$ cat config.mk
export PLATFORM = ihp-sg13g2
export DESIGN_NAME = instruction_fetch_unit
export DESIGN_NICKNAME = d
export VERILOG_FILES = /design/src/rtl/fetch_pkg.sv /design/src/rtl/fetch_buffer.sv /design/src/rtl/instruction_fetch_unit.sv
export SDC_FILE = /design/constraint.sdc
export NUM_CORES = 1
export LEC_CHECK = 0
export BUFFER_PORTS_ARGS = -buffer_cell sg13g2_buf_1
export CAP_MARGIN = 15
export CELL_PAD_IN_SITES_DETAIL_PLACEMENT = 1
export CELL_PAD_IN_SITES_GLOBAL_PLACEMENT = 1
export CORE_MARGIN = 20
export CORE_UTILIZATION = 42
export DETAILED_ROUTE_END_ITERATION = 16
export PLACE_DENSITY_LB_ADDON = 0.1
export SLEW_MARGIN = 0
export SYNTH_ARGS = -nofsm -noshare
export SYNTH_HDL_FRONTEND = slang
export SYNTH_SLANG_ARGS = --single-unit
$ cat constraint.sdc
create_clock -name i_clk -period 1.1 [get_ports i_clk]
set_input_delay 0.22 -clock i_clk [delete_from_list [all_inputs] [get_ports i_clk]]
set_output_delay 0.22 -clock i_clk [all_outputs]
set_load 0.01 [all_outputs]
$ cat src/rtl/fetch_pkg.sv
// Shared types and constants for the instruction fetch unit and its output buffer.
package fetch_pkg;

  localparam int INSTR_W = 32;
  localparam int ADDR_W  = 32;

  typedef enum logic [0:0] {
    FETCH_RUN   = 1'b0,
    FETCH_FAULT = 1'b1
  } fetch_state_e;

  typedef struct packed {
    logic [ADDR_W-1:0]  pc;
    logic [INSTR_W-1:0] instr;
  } fetch_entry_t;

  // A fetch address is usable when it is word aligned and inside the memory.
  function automatic logic pc_legal(input logic [ADDR_W-1:0] pc,
                                    input logic [ADDR_W-1:0] limit);
    return (pc[1:0] == 2'b00) && (pc < limit);
  endfunction

endpackage

$ cat src/rtl/fetch_buffer.sv
// Small synchronous FIFO of (pc, instr) entries between the memory response and decode.
// Flush wins over push and pop; push into a full buffer is accepted only alongside a pop.
module fetch_buffer
  import fetch_pkg::*;
#(
  parameter int DEPTH = 2,
  parameter int CNT_W = $clog2(DEPTH) + 1
) (
  input  logic             i_clk,
  input  logic             i_reset,
  input  logic             i_flush,
  input  logic             i_push,
  input  fetch_entry_t     i_push_entry,
  input  logic             i_pop,
  output logic [CNT_W-1:0] o_count,
  output fetch_entry_t     o_head
);

  localparam int PTR_W = $clog2(DEPTH);

  logic [PTR_W-1:0] r_rd_ptr;
  logic [PTR_W-1:0] r_wr_ptr;
  logic [CNT_W-1:0] r_count;
  fetch_entry_t     r_mem [DEPTH];

  logic w_empty;
  logic w_full;
  logic w_do_pop;
  logic w_do_push;

  assign w_empty   = (r_count == '0);
  assign w_full    = (r_count == CNT_W'(DEPTH));
  assign w_do_pop  = i_pop && !w_empty;
  assign w_do_push = i_push && (!w_full || w_do_pop);

  always_ff @(posedge i_clk) begin
    if (i_reset) begin
      r_rd_ptr <= '0;
      r_wr_ptr <= '0;
      r_count  <= '0;
      for (int i = 0; i < DEPTH; i++) begin
        r_mem[i] <= '0;
      end
    end else if (i_flush) begin
      r_rd_ptr <= '0;
      r_wr_ptr <= '0;
      r_count  <= '0;
    end else begin
      if (w_do_push) begin
        r_mem[r_wr_ptr] <= i_push_entry;
        r_wr_ptr        <= r_wr_ptr + PTR_W'(1);
      end
      if (w_do_pop) begin
        r_rd_ptr <= r_rd_ptr + PTR_W'(1);
      end
      case ({w_do_push, w_do_pop})
        2'b10:   r_count <= r_count + CNT_W'(1);
        2'b01:   r_count <= r_count - CNT_W'(1);
        default: r_count <= r_count;
      endcase
    end
  end

  assign o_count = r_count;
  assign o_head  = r_mem[r_rd_ptr];

endmodule

$ cat src/rtl/instruction_fetch_unit.sv
// Fetch initiator: owns the PC, issues word reads to the instruction memory and hands
// (pc, instr) pairs to decode; redirects restart fetch, bad addresses park it in FAULT.
module instruction_fetch_unit
  import fetch_pkg::*;
#(
  parameter logic [31:0] RESET_PC  = 32'h0000_0000,
  parameter int          MEM_WORDS = 8,
  parameter int          BUF_DEPTH = 2
) (
  input  logic               i_clk,
  input  logic               i_reset,
  output logic [ADDR_W-1:0]  o_imem_addr,
  input  logic [INSTR_W-1:0] i_imem_instr,
  input  logic               i_redirect_valid,
  input  logic [ADDR_W-1:0]  i_redirect_pc,
  output logic               o_out_valid,
  input  logic               i_out_ready,
  output logic [ADDR_W-1:0]  o_out_pc,
  output logic [INSTR_W-1:0] o_out_instr,
  output logic               o_fetch_fault,
  output logic [0:0]         o_dbg_state
);

  localparam int                CNT_W    = $clog2(BUF_DEPTH) + 1;
  localparam int                OCC_W    = CNT_W + 1;
  localparam logic [ADDR_W-1:0] PC_LIMIT = ADDR_W'(4 * MEM_WORDS);
  localparam logic [0:0]        ST_RUN   = FETCH_RUN;
  localparam logic [0:0]        ST_FAULT = FETCH_FAULT;

  logic [ADDR_W-1:0] r_fetch_pc;
  logic [0:0]        r_state;
  logic              r_epoch;
  logic              r_inflight;
  logic              r_tag_epoch;
  logic [ADDR_W-1:0] r_tag_pc;

  logic [0:0]        w_state_next;
  logic [CNT_W-1:0]  w_count;
  fetch_entry_t      w_head;
  fetch_entry_t      w_push_entry;
  logic [OCC_W-1:0]  w_occupancy;
  logic              w_pop;
  logic              w_push;
  logic              w_room;
  logic              w_pc_legal;
  logic              w_issue;
  logic              w_fault_entry;

  // Decode handshake: an entry transfers in every cycle where o_out_valid and
  // i_out_ready are both high; while valid is high and ready low the head is held.
  assign w_pop = o_out_valid & i_out_ready;

  // Entries held plus the one response still on its way, after this cycle's pop,
  // must leave a free slot before another read may be issued.
  assign w_occupancy = {1'b0, w_count}
                     + {{CNT_W{1'b0}}, r_inflight}
                     - {{CNT_W{1'b0}}, w_pop};
  assign w_room      = w_occupancy < OCC_W'(BUF_DEPTH);

  assign w_pc_legal    = pc_legal(r_fetch_pc, PC_LIMIT);
  assign w_issue       = (r_state == ST_RUN) && !i_redirect_valid && w_room && w_pc_legal;
  assign w_fault_entry = (r_state == ST_RUN) && !i_redirect_valid && w_room && !w_pc_legal;

  // Responses from before the latest redirect carry a stale epoch and are dropped.
  assign w_push       = r_inflight && (r_tag_epoch == r_epoch);
  assign w_push_entry = '{pc: r_tag_pc, instr: i_imem_instr};

  always_comb begin
    w_state_next = r_state;
    if (i_redirect_valid) begin
      if (pc_legal(i_redirect_pc, PC_LIMIT)) begin
        w_state_next = ST_RUN;
      end
    end else if (w_fault_entry) begin
      w_state_next = ST_FAULT;
    end
  end

  always_ff @(posedge i_clk) begin
    if (i_reset) begin
      r_fetch_pc  <= RESET_PC;
      r_state     <= ST_RUN;
      r_epoch     <= 1'b0;
      r_inflight  <= 1'b0;
      r_tag_epoch <= 1'b0;
      r_tag_pc    <= '0;
    end else begin
      r_state    <= w_state_next;
      r_inflight <= w_issue;
      if (i_redirect_valid) begin
        r_epoch    <= ~r_epoch;
        r_fetch_pc <= i_redirect_pc;
      end else if (w_issue) begin
        r_fetch_pc <= r_fetch_pc + ADDR_W'(4);
      end
      if (w_issue) begin
        r_tag_pc    <= r_fetch_pc;
        r_tag_epoch <= r_epoch;
      end
    end
  end

  fetch_buffer #(
    .DEPTH (BUF_DEPTH),
    .CNT_W (CNT_W)
  ) u_fetch_buffer (
    .i_clk        (i_clk),
    .i_reset      (i_reset),
    .i_flush      (i_redirect_valid),
    .i_push       (w_push),
    .i_push_entry (w_push_entry),
    .i_pop        (w_pop),
    .o_count      (w_count),
    .o_head       (w_head)
  );

  assign o_imem_addr   = r_fetch_pc;
  assign o_out_valid   = (w_count != '0);
  assign o_out_pc      = w_head.pc;
  assign o_out_instr   = w_head.instr;
  assign o_fetch_fault = (r_state == ST_FAULT);
  assign o_dbg_state   = r_state;

endmodule

After elaboration in Yosys (flattened, before gate mapping)

Memories as Yosys holds them, arrays and structs flattened. A register that Yosys moved wholly into a read port is not among the register bits.
Index checks and enable logic that the tools add are counted.

Memories: 1
Input port bits: 68
Register bits after elaboration: 72
Logic and storage cells: 69
Output and inout bits: 99
RAM bits: 128

Bitwise gates (word level): 3
Equal/unequal tests: 5
Reductions and logical operators: 24
Add/subtract/negate cells: 7
Muxes and demuxes: 17
$lt $le $gt $ge: 3

Memory list:

| name                 | depth | width | read ports | clocked after Yosys merged registers in | wr ports | line               | source |
|---|---|---|---|---|---|---|---|
| u_fetch_buffer.r_mem | 2     | 64    | 1          | 1                                       | 2        | fetch_buffer.sv:24 | `fetch_entry_t r_mem [DEPTH];` |

Operators by type and width:

| kind                                                                  | count |
|---|---|
| 32-bit by 6-bit < comparator with 1-bit output, second input constant | 2 |
| 32-bit two-way mux                                                    | 2 |
| 64-bit two-way mux                                                    | 1 |
| 64-bit OR reduction                                                   | 1 |
| 32-bit by 3-bit adder with 32-bit output, second input constant       | 1 |
| 1-bit two-way mux                                                     | 13 |
| 1-bit logical AND                                                     | 9 |
| 2-bit nonzero test                                                    | 4 |
| 2-bit logical NOT                                                     | 3 |
| 2-bit == test, second input constant                                  | 2 |
| 1-bit logical NOT                                                     | 4 |
| 2-bit one-hot mux with 2 select lines                                 | 1 |
| 2-bit by 1-bit adder with 3-bit output                                | 1 |
| 3-bit by 2-bit < comparator with 1-bit output, second input constant  | 1 |
| 3-bit by 1-bit subtractor with 3-bit output                           | 1 |
| 1-bit adder, second input constant                                    | 2 |
| 2-bit by 1-bit adder with 2-bit output, second input constant         | 1 |
| 2-bit by 1-bit == test with 1-bit output, second input constant       | 1 |
| 2-bit by 1-bit != test with 1-bit output, second input constant       | 1 |
| 1-bit NOT                                                             | 2 |
| 2-bit AND reduction                                                   | 1 |
| 2-bit OR reduction                                                    | 1 |
| 2-bit by 1-bit subtractor with 2-bit output, second input constant    | 1 |
| 1-bit AND                                                             | 1 |
| other kinds (2)                                                       | 2 |

Depth between registers and ports, before layout

Gate-level depths: netlist (run 1).

Depth in word-level cells: 11
Gate-level depth with buffers: 9
Gate-level depth less buffers: 5

Hierarchy

A second synthesis (run 1) with hierarchy kept.

Cells, all modules: 799
Area, all modules: 17314.8 um2

Modules (own cells, without submodules):

| module                 | area an instance (um2) | sequential area each (um2) | cells an instance | times used |
|---|---|---|---|---|
| fetch_buffer           | 12060.3                | 6515.5                     | 516               | 1 |
| instruction_fetch_unit | 5254.5                 | 3331.2                     | 283               | 1 |

Worst setup path after synthesis (run 1)

No wires, ideal clock.

Path type: reg-to-reg
From: register r_fetch_pc[9] (netlist: o_imem_addr[9])
To: register r_fetch_pc[5] (netlist: o_imem_addr[5])
Required time: 0.974 ns
Buffers on the path: 1
Data arrival time: 1.103 ns
Clock period less this slack: 1.230 ns
Library setup time: 0.126 ns
Cell stages (with the launch flop): 7
Path slack: -0.130 ns
Cells stage by stage: dfrbpq_1 > nor4_2 > nand4_1 > nor4_2 > buf_8 > nand4_1 > a21oi_1

Cells in the longest elaborated chain, start to end: 4

Ends and longest elaborated chain:

| item                                           | line                         | source |
|---|---|---|
| start: declaration                             | instruction_fetch_unit.sv:30 | `logic [ADDR_W-1:0] r_fetch_pc;` |
| start signal: assignment                       | instruction_fetch_unit.sv:92 | `r_fetch_pc <= i_redirect_pc;` |
| start signal: assignment                       | instruction_fetch_unit.sv:94 | `r_fetch_pc <= r_fetch_pc + ADDR_W'(4);` |
| 32-bit by 6-bit < comparator with 1-bit output | fetch_pkg.sv:20              | `return (pc[1:0] == 2'b00) && (pc < limit);` |
| 1-bit logical AND                              | fetch_pkg.sv:20              |  |
| 1-bit logical AND                              | instruction_fetch_unit.sv:61 | `assign w_issue = (r_state == ST_RUN) && !i_redirect_valid && w_room && w_pc_legal;` |
| 2-bit nonzero test (no source line)            | n/a                          |  |

Every way passes these cells.
A chain may end at the register's enable or synchronous reset.

Final worst setup path (run 1)

From: register r_fetch_pc[21] (netlist: o_imem_addr[21])
To: register r_tag_pc[24]

Cells in the longest elaborated chain, start to end: 3

Ends and longest elaborated chain:

| item                                           | line                         | source |
|---|---|---|
| 32-bit by 6-bit < comparator with 1-bit output | fetch_pkg.sv:20              |  |
| 1-bit logical AND                              | fetch_pkg.sv:20              |  |
| 1-bit logical AND                              | instruction_fetch_unit.sv:61 |  |
| end signal: assignment                         | instruction_fetch_unit.sv:97 | `r_tag_pc <= r_fetch_pc;` |
| end: declaration                               | instruction_fetch_unit.sv:35 | `logic [ADDR_W-1:0] r_tag_pc;` |

Every way passes these cells.

==> reports/metrics.csv, run 1 <==
stage,metric,value,unit
synth,synth_xor_area_share,0.599,%
synth,syn_area,17000,sq um
timing,drv_slew,0,
cells_and_area,final_cell_mix,"tiehi, mux2_1, buf_1",
place,placed_cells,1238,
power_and_ir_drop,power_density,721,nW/um^2
synth,syn_avg_cell_area,21.6,sq um
timing,drv_fanout,0,
clock_tree,cts_max_path_buffers,3,
timing,rsz0062_at_grt,true,
grt,grt_first_pass_wirelength,52500,um
setup_path,end_kind,flip-flop,
clock_tree,cts_tree,done,
synth,syn_inst,785,
synth,synthMuxAreaShare,20.5,%
synth,synthTopCellsByArea,"dfrbpq_1, mux2_1, nor2b_1",
floorplan,initial_utilization,43.0,%
cells_and_area,antennaDiodeCount,0,
clock_tree,path_clk_slew,30,ps
clock_tree,clk_latency,300,ps
routing,wire_per_inst,26.7,um
setup_path,crit_path_start_kind,flip-flop,
cells_and_area,post_layout_nonfiller_instances,1290,
routing,ant_nets,0,
outcome,violations,negative setup slack,
routing,drc_errors,0,
floorplan,dieArea,58100,sq um
setup_path,crit_path_frequent_cell,nor4_2,
place,gp_congestion,0.561,
grt,grt_pass1_vias,7448,
synth,yosysWarnings,1,
synth,synth_top_area_share,58.0,%
synth,synth_compound_area_share,2.56,%
floorplan,die_h,241,um
grt,antenna_found_initial,0,
clock_tree,h-tree-depth,2,
place,portBuffers,166,
synth,ys_ff_latch,201,
floorplan,die_w,241,um
clock_tree,numCtsBuffers,31,
power_and_ir_drop,irDropWorstVdd,16.6,mV
outcome,status,finished with violations,
timing,clock-skew-final,7.77,ps
setup_path,cp_max_fo,8,
timing,setup_viol,169,
timing,period_share,114,%
place,hpwl,26400,um
synth,yosys_most_used_dff,dfrbpq_1,
setup_path,reg2reg_slack,-150,ps
floorplan,n_tap_cell,0,
timing,slew_headroom,90.0,%
routing,metal4WireLength,76,um
cells_and_area,syn2layout_area_growth,37.9,%
clock_tree,cts.sinks,201,
routing,route.top_layer_used,Metal4,
cells_and_area,drive_gt1_share,15.0,%
setup_path,path_class,flip-flop to flip-flop,
cells_and_area,final_core_util,59.3,%
routing,wirelength_metal2,19100,um
routing,vias_per_cell,5.07,
timing,fmax,799,MHz
routing,num_vias,6541,
synth,synth_comb_area_leader,multiplexers,
hold_path,hp-class,input port to flip-flop,
synth,yosys.area_share.simple,14.9,%
synth,synth-seq-area-share,58.0,%
timing,setup_ws,-151,ps
setup_path,cp.arrival,1430,ps
power_and_ir_drop,p_leak,1060,nW
grt,grtUsageTotal,7.74,%
place,post-place-ws,-199,ps
synth,synth.distinct_cells,32,
timing,timing.final.crit_period,1250,ps
cells_and_area,fin_nets,1356,
floorplan,io_pins,167,
grt,grt_max_degree,9,
timing,hold_viol_final,0,
timing,tightest_slew,250,ps
setup_path,cpMaxStageDelayCell,dfrbpq_2,
clock_tree,cts_root_buffer,buf_8,
setup_path,worstPathCellList,nor4_2 > nand4_1 > buf_4 > nor4_2 > buf_2 > nor2_2 > buf_8 > and2_1,
floorplan,core,39400,sq um
routing,wl_metal3,15200,um
routing,drt-pass1-iter-count,4,
routing,drt_wl_total,34400,um
setup_path,critPathMaxStageDelay,180,ps
synth,yosys.area.top_type,dfrbpq_1,
floorplan,rows,52,
power_and_ir_drop,finalPower,0.0169,W
timing,fin_tns_setup,-12730,ps
run,drv_cap,0,
routing,drtIter0Drc,141,
cells_and_area,mostFrequentLayoutCell,tiehi,
setup_path,required,1280,ps
grt,globalRouteOverflowTotal,0,
[cell families after synthesis]
kind of cell | count (synthesis)
xor+xnor | 7
simple gates | 278
compound gates | 47
flops | 201
buf+inv | 59
other cells | 1
mux | 192
[sequential cells by signal, summed over array words and instances, names as in the netlist, named ones only]
register and flops:
o_imem_addr 32, r_inflight 1, o_dbg_state 1, u_fetch_buffer.r_wr_ptr 1
u_fetch_buffer.r_rd_ptr 1, r_tag_pc 32, r_tag_epoch 1, u_fetch_buffer.o_count 2
u_fetch_buffer.r_mem 128, r_epoch 1
[repair_timing]
action,in CTS,in global routing
gates resized for setup,86,76
setup buffers,11,8
pin swaps,12,7
endpoints found under the setup margin,227,229
hold endpoints to repair,0,0
hold buffers,0,0
[stage by stage]
step / cell area, sq um / hold WS [ps]
2_1_floorplan: 18400 / 264
3_3_place_gp: 20600 / 278
3_5_place_dp: 20600 / 280
4_1_cts: 22600 / 90.0
5_1_grt: 23400 / 88.7
6_report: 23400 / 107
[critical path, delay by kind of cell (launching register included)]
| family | cells | cell delay [ps] |
|---|---|---|
| flip-flops | 1 | 180 |
| buffers and inverters | 3 | 350 |
| AND/OR/NAND/NOR | 5 | 600 |
[power breakdown]
part | switching [W] | internal (W)
Combinational | 0.000345 | 0.000199
Sequential | 0.0000329 | 0.00999
Clock | 0.00216 | 0.00414
[per-layer routing]
| layer | vias up | GRT usage [%] |
|---|---|---|
| Metal5 | - | 0 |
| Metal1 | 3643 | - |
| Metal2 | 2877 | 19.3 |
| Metal3 | 21 | 12.4 |
| Metal4 | 0 | 0 |
[worst paths after layout]
kind,endpoint,cells past startpoint,startpoint
max,r_tag_pc[24],8,o_imem_addr[21]
min,o_imem_addr[6],3,i_redirect_pc[6]
max reg2reg,r_tag_pc[24],8,o_imem_addr[21]
min reg2reg,r_tag_pc[31],1,r_tag_pc[31]
[Yosys cell counts, drive strengths merged, types with 2 or more instances]
master,count
nand2b,5
a21oi,38
mux2,192
buf,55
inv,4
a22oi,2
and2,34
or2,2
nor2b,129
nand3,2
dfrbpq,201
nor3,4
nor2,9
o21ai,6
nand4,5
nor4,17
nand2,67
xnor2,6
[final cells by class]
cell class / instances / area, sq um
fill: 2402 / 16000
sequential: 201 / 9870
inverter: 4 / 23.6
clock buffer: 34 / 1430
tie: 201 / 1460
multi-input combinational: 524 / 6580
timing repair buffer: 325 / 4040
clock inverter: 1 / 5.44
(Power assumes the default switching activity.)
==> run 2, diff against run 1 <==
--- a/config.mk
+++ b/config.mk
@@ -13,6 +13,7 @@
 export CORE_UTILIZATION = 42
 export DETAILED_ROUTE_END_ITERATION = 16
 export PLACE_DENSITY_LB_ADDON = 0.1
+export RECOVER_POWER = 100
 export SLEW_MARGIN = 0
 export SYNTH_ARGS = -nofsm -noshare
 export SYNTH_HDL_FRONTEND = slang
==> run 2 against run 1 <==
  * The run still ends with negative setup slack unresolved
  * Non-clock buffer count did not move
  * First-iteration DRC count rose by 24%
  * Routed wire length barely moved
  * Die area unchanged
  * Largest power group unchanged
==> reports/metrics.csv, run 2 (synthesis gave the netlist of run 1 again) <==
stage,metric,value,unit,change
cells_and_area,nFillCells,2406,,+0.17%
floorplan,core,39400,sq um,unchanged
setup_path,r2r-end,r_tag_pc[24],,
setup_path,worstPathCellList,nor4_2 > nand4_1 > buf_4 > nor4_2 > buf_2 > nor2_2 > buf_8 > and2_1,,
setup_path,reg2reg_slack,-150,ps,about the same
cells_and_area,antennaDiodeCount,0,,unchanged
timing,period_share,114,%,about the same
timing,rsz0062_at_grt,true,,
hold_path,hp-class,input port to flip-flop,,
routing,wl_metal3,15200,um,+0.19%
place,place_area,20600,sq um,unchanged
routing,wire_per_inst,26.7,um,about the same
routing,metal4WireLength,236,um,+210%
clock_tree,h-tree-depth,2,,unchanged
place,portBuffers,166,,unchanged
grt,grt_max_degree,9,,unchanged
hold_path,hold_path_depth,3,,unchanged
clock_tree,numCtsBuffers,31,,unchanged
grt,globalRouteOverflowTotal,0,,unchanged
setup_path,path_buf_inv,3,,unchanged
setup_path,end_kind,flip-flop,,
floorplan,die_h,241,um,unchanged
floorplan,io_pins,167,,unchanged
routing,drt_wl_total,34400,um,about the same
routing,drtIter0Drc,175,,+24%
timing,hold_viol_final,0,,unchanged
grt,antenna_found_initial,0,,unchanged
cells_and_area,syn2layout_area_growth,37.8,%,about the same
clock_tree,cts_tree,done,,
setup_path,crit_path_start_kind,flip-flop,,
cells_and_area,top_register,u_fetch_buffer.r_mem,,
grt,grtUsageTotal,7.74,%,unchanged
grt,grt_pass1_vias,7448,,unchanged
routing,ant_nets,0,,unchanged
hold_path,worstHoldEndpoint,o_imem_addr[6],,
floorplan,rows,52,,unchanged
clock_tree,clk_latency,300,ps,about the same
timing,drv_fanout,0,,unchanged
timing,drv_slew,0,,unchanged
hold_path,hold_start,i_redirect_pc[6],,
cells_and_area,drive_gt1_share,14.3,%,-0.70 points
timing,slew_headroom,90.0,%,about the same
setup_path,cp.arrival,1430,ps,about the same
setup_path,reg2reg_depth,8,,unchanged
clock_tree,cts_root_buffer,buf_8,,
place,hpwl,26400,um,unchanged
timing,clock-skew-final,8.60,ps,+0.829 ps
timing,setup_viol,228,,+35%
clock_tree,cts.sinks,201,,unchanged
timing,fmax,800,MHz,about the same
setup_path,critPathLaunch,o_imem_addr[21],,
clock_tree,path_clk_slew,30,ps,about the same
setup_path,crit_path_frequent_cell,nor4_2,,
cells_and_area,final_core_util,59.3,%,about the same
power_and_ir_drop,finalPower,0.0169,W,about the same
cells_and_area,fin_area,23400,sq um,about the same
outcome,violations,negative setup slack,,
setup_path,critPathMaxStageDelay,180,ps,about the same
power_and_ir_drop,power_density,721,nW/um^2,about the same
cells_and_area,largest_reg_flops,128,,unchanged
timing,hold_slack,107,ps,-0.404 ps
routing,drc_errors,0,,unchanged
setup_path,cp_max_fo,8,,unchanged
floorplan,dieArea,58100,sq um,unchanged
setup_path,crit_family,simple AND/OR/NAND/NOR gates,,
run,drv_cap,0,,unchanged
clock_tree,cts_max_path_buffers,3,,unchanged
routing,drt-pass1-iter-count,4,,unchanged
timing,setup_ws,-150,ps,+0.623 ps
setup_path,path_class,flip-flop to flip-flop,,
power_and_ir_drop,p_leak,1060,nW,about the same
setup_path,reg2reg_from,o_imem_addr[21],,
floorplan,die_w,241,um,unchanged
timing,tightest_slew,250,ps,-0.0360 ps
cells_and_area,final_cell_mix,"tiehi, dfrbpq_1, buf_1",,
grt,grt_first_pass_wirelength,52500,um,unchanged
outcome,status,finished with violations,,
cells_and_area,mostFrequentLayoutCell,tiehi,,
power_and_ir_drop,irDropWorstVdd,16.6,mV,-0.28%
setup_path,required,1280,ps,about the same
floorplan,n_tap_cell,0,,unchanged
routing,num_vias,6530,,-0.17%
timing,fin_tns_setup,-19840,ps,-7110 ps
floorplan,initial_utilization,43.0,%,unchanged
routing,vias_per_cell,5.06,,-0.17%
timing,timing.final.crit_period,1250,ps,-0.623 ps
setup_path,cpMaxStageDelayCell,dfrbpq_2,,
place,gp_congestion,0.561,,unchanged
routing,wirelength_metal2,18900,um,-1.0%
cells_and_area,fin_nets,1356,,unchanged
[run 2: cell types whose count changed in the layout (fill, tap and decap cells not counted)]
cell	delta
dfrbpq_2	-6
nand2_2	-1
buf_2	-1
nor2_2	-1
nor2_1	+1
nand2_1	+1
buf_1	+1
dfrbpq_1	+6
[run 2: worst min-delay path, stage by stage]
cell	delay, ps
buf_1	60
nand2_1	40
a21oi_1	50
[run 2: through the flow]
stage	instances	setup slack, ps
4_1_cts	1284	-181
6_report	1290	-150
2_1_floorplan	985	-107
3_5_place_dp	1238	-199
5_1_grt	1290	-229
3_3_place_gp	1238	-173
[run 2: repair_timing]
action,in CTS,in global routing
pin swaps,12,7
resized for setup,86,76
endpoints found under the hold margin,0,0
endpoints found under the setup margin,227,229
setup buffers,11,8
hold buffers,0,0
[run 2: worst max path at each step]
stage / end / slack (ps) / depth (start not counted)
floorplan: o_imem_addr[5] / -110 / 6
global placement: r_tag_pc[9] / -170 / 7
detailed placement: u_fetch_buffer.r_mem[0][28] / -200 / 6
CTS: o_out_instr[7] / -180 / 4
global route: r_tag_pc[21] / -230 / 8
finish: r_tag_pc[24] / -150 / 8
[run 2: cell type report]
cell class / instances / area, sq um / share of cell area (%)
Clock inverter: 1 / 5.44 / 0.0233
Inverter: 4 / 23.6 / 0.101
Timing Repair Buffer: 325 / 4030 / 17.3
Sequential cell: 201 / 9860 / 42.2
Clock buffer: 34 / 1430 / 6.13
Multi-Input combinational cell: 524 / 6570 / 28.1
Tie cell: 201 / 1460 / 6.24
[run 2: metal layers]
| metal | vias to the layer above | GRT usage [%] | part of all wire (%) |
|---|---|---|---|
| Metal2 | 2866 | 19.3 | 55 |
| Metal1 | 3639 | - | - |
| Metal5 | - | 0 | 0 |
| Metal4 | 0 | 0 | 0.69 |
| Metal3 | 25 | 12.4 | 44 |
[run 2: power by group]
| part | total (W) | switching (W) | internal (W) |
|---|---|---|---|
| combinational | 0.000543 | 0.000344 | 0.000199 |
| clock | 0.00630 | 0.00216 | 0.00414 |
| sequential | 0.0100 | 0.0000328 | 0.00998 |
| total | 0.0169 | 0.00253 | 0.0143 |
==> run 3, diff against run 2 <==
--- a/config.mk
+++ b/config.mk
@@ -10,7 +10,7 @@
 export CELL_PAD_IN_SITES_DETAIL_PLACEMENT = 1
 export CELL_PAD_IN_SITES_GLOBAL_PLACEMENT = 1
 export CORE_MARGIN = 20
-export CORE_UTILIZATION = 42
+export CORE_UTILIZATION = 45
 export DETAILED_ROUTE_END_ITERATION = 16
 export PLACE_DENSITY_LB_ADDON = 0.1
 export RECOVER_POWER = 100
==> constraint.sdc (replaced) <==
create_clock -name i_clk -period 1.5 [get_ports i_clk]
set_input_delay 0.3 -clock i_clk [delete_from_list [all_inputs] [get_ports i_clk]]
set_output_delay 0.3 -clock i_clk [all_outputs]
set_load 0.01 [all_outputs]
==> run 3 against run 2 <==
  * The flow now finishes without violations
  * Core utilization fell by 0.95 points
  * Clock power is 27% lower
  * Via count fell by 5.1%
  * Combinational power down 39%
  * Total power fell by 27%
  * Setup slack improved by 240 ps
  * Fmax fell by 12%
  * Non-clock buffer count shrank 71
  * Die area fell by 5.6%
==> reports/metrics.csv, run 3 (synthesis gave the netlist of run 1 again) <==
stage,metric,value,unit,change
cells_and_area,syn2layout_area_growth,26.0,%,
power_and_ir_drop,power_density,574,nW/um^2,-20%
clock_tree,path_clk_slew,30,ps,about the same
timing,tightest_slew,281,ps,+30.4 ps
timing,timing.final.crit_period,1420,ps,+165 ps
floorplan,core,36700,sq um,-7.1%
run,drv_cap,0,,unchanged
power_and_ir_drop,irDropWorstVdd,12.0,mV,-27%
timing,fin_tns_setup,0,ps,"+19,840 ps"
clock_tree,numCtsBuffers,31,,unchanged
grt,grtUsageTotal,7.86,%,+0.12 points
place,gp_congestion,0.560,,-0.14%
cells_and_area,top_register,u_fetch_buffer.r_mem,,
routing,ant_nets,0,,unchanged
timing,drv_fanout,0,,unchanged
clock_tree,cts_root_buffer,buf_8,,
timing,hold_viol_final,0,,unchanged
routing,drt-pass1-iter-count,4,,unchanged
grt,antenna_found_initial,0,,unchanged
setup_path,critPathMaxStageDelay,230,ps,+50 ps
cells_and_area,fin_nets,1285,,-5.2%
place,place_area,19900,sq um,-3.3%
setup_path,cp.arrival,1580,ps,+150 ps
grt,grt_pass1_vias,7263,,-2.5%
routing,wire_per_inst,26.5,um,-0.63%
power_and_ir_drop,p_leak,979,nW,-7.9%
floorplan,die_h,234,um,-2.8%
floorplan,die_w,234,um,-2.8%
routing,drt_wl_total,32300,um,-6.1%
routing,drc_errors,0,,unchanged
floorplan,n_tap_cell,0,,unchanged
routing,num_vias,6196,,-5.1%
outcome,status,completed,,
floorplan,initial_utilization,46.3,%,+3.3 points
setup_path,reg2reg_depth,7,,-1
setup_path,worstPathCellList,nor4_2 > nand4_1 > buf_4 > nor4_2 > buf_1 > nand4_1 > a21oi_1,,
floorplan,rows,50,,-3.8%
clock_tree,clk_latency,300,ps,about the same
routing,vias_per_cell,5.08,,+0.41%
cells_and_area,mostFrequentLayoutCell,buf_1,,
cells_and_area,antennaDiodeCount,0,,unchanged
setup_path,crit_path_start_kind,flip-flop,,
setup_path,cpMaxStageDelayCell,nor4_2,,
clock_tree,postCtsHoldBufs,0,,unchanged
hold_path,hp-class,input port to flip-flop,,
clock_tree,cts_max_path_buffers,3,,unchanged
timing,clock-skew-final,6.83,ps,-1.77 ps
timing,fmax,707,MHz,-12%
cells_and_area,fin_area,21400,sq um,-8.6%
cells_and_area,largest_reg_flops,128,,unchanged
timing,setup_viol,0,,-100%
place,portBuffers,166,,unchanged
clock_tree,h-tree-depth,2,,unchanged
place,hpwl,25500,um,-3.5%
cells_and_area,final_cell_mix,"buf_1, tiehi, dfrbpq_1",,
routing,drtIter0Drc,141,,-19%
cells_and_area,drive_gt1_share,6.23,%,-8.1 points
timing,drv_slew,0,,unchanged
hold_path,hold_path_depth,3,,unchanged
floorplan,io_pins,167,,unchanged
setup_path,end_kind,flip-flop,,
clock_tree,cts_tree,done,,
grt,grt_max_degree,9,,unchanged
setup_path,required,1670,ps,+390 ps
grt,grt_first_pass_wirelength,50500,um,-4.0%
floorplan,dieArea,54800,sq um,-5.6%
timing,hold_slack,189,ps,+82.3 ps
clock_tree,cts.sinks,201,,unchanged
setup_path,path_class,flip-flop to flip-flop,,
timing,period_share,94.4,%,-19 points
cells_and_area,final_core_util,58.3,%,-0.95 points
setup_path,cp_max_fo,3,,-5
grt,globalRouteOverflowTotal,0,,unchanged
timing,slew_headroom,88.8,%,-1.2 points
[run 3: cell count changes in the layout (fill, tap and decap cells not counted), moves of 2 or more]
cell | previous run | this run
nor3_2 | 2 | 0
buf_8 | 22 | 13
dfrbpq_2 | 6 | 1
buf_16 | 61 | 29
buf_1 | 193 | 223
nor3_1 | 2 | 4
buf_2 | 78 | 14
dfrbpq_1 | 195 | 200
buf_4 | 5 | 9
[run 3: final cells by class]
class                   count  area (sq um)
fillers                  2256         15300
flip-flops and latches    201          9850
multi-input cells         524          6550
repair buffers            254          2060
tie cells                 201          1460
clock buffers              34          1430
inverters                   4          21.8
clock inverters             1          5.44
[run 3: timing repair]
item                       CTS  global route
setup buffers                0             2
setup endpoints to repair   36            42
pin swaps                    0             2
gates resized for setup      3             2
[run 3: layer usage]
layer | global-route usage [%] | vias to the layer above | wire (um)
Metal5 | 0 | - | 0
Metal4 | 0 | 0 | 17
Metal3 | 12.7 | 6 | 14500
Metal2 | 19.4 | 2700 | 17800
Metal1 | - | 3490 | -
[run 3: worst paths after layout]
check / startpoint / end / slack, ps
min: i_redirect_pc[29] / o_imem_addr[29] / 190
max reg2reg: o_imem_addr[30] / o_imem_addr[5] / 80
min reg2reg: r_tag_pc[12] / r_tag_pc[12] / 290
max: o_imem_addr[30] / o_imem_addr[5] / 80
[run 3: critical path: cells and delay by family (launching register included)]
family,cells,cell delay [ps]
flip-flops,1,200
buffers and inverters,2,290
AND/OR/NAND/NOR,4,700
AO/OA/AOI/OAI,1,90
[run 3: power breakdown]
part,switching [W],internal [W]
Sequential,0.0000308,0.00732
Combinational,0.000232,0.0000999
Clock,0.00155,0.00304
Total,0.00181,0.0105
[run 3: per-stage QoR]
stage | power (W) | instances | setup slack [ps]
global placement | 0.00773 | 1182 | 72.7
floorplan | 0.00758 | 985 | 259
detailed placement | 0.00773 | 1182 | 49.9
global route | 0.0126 | 1219 | -11.3
CTS | 0.0123 | 1217 | 39.2
finish | 0.0123 | 1219 | 84.7
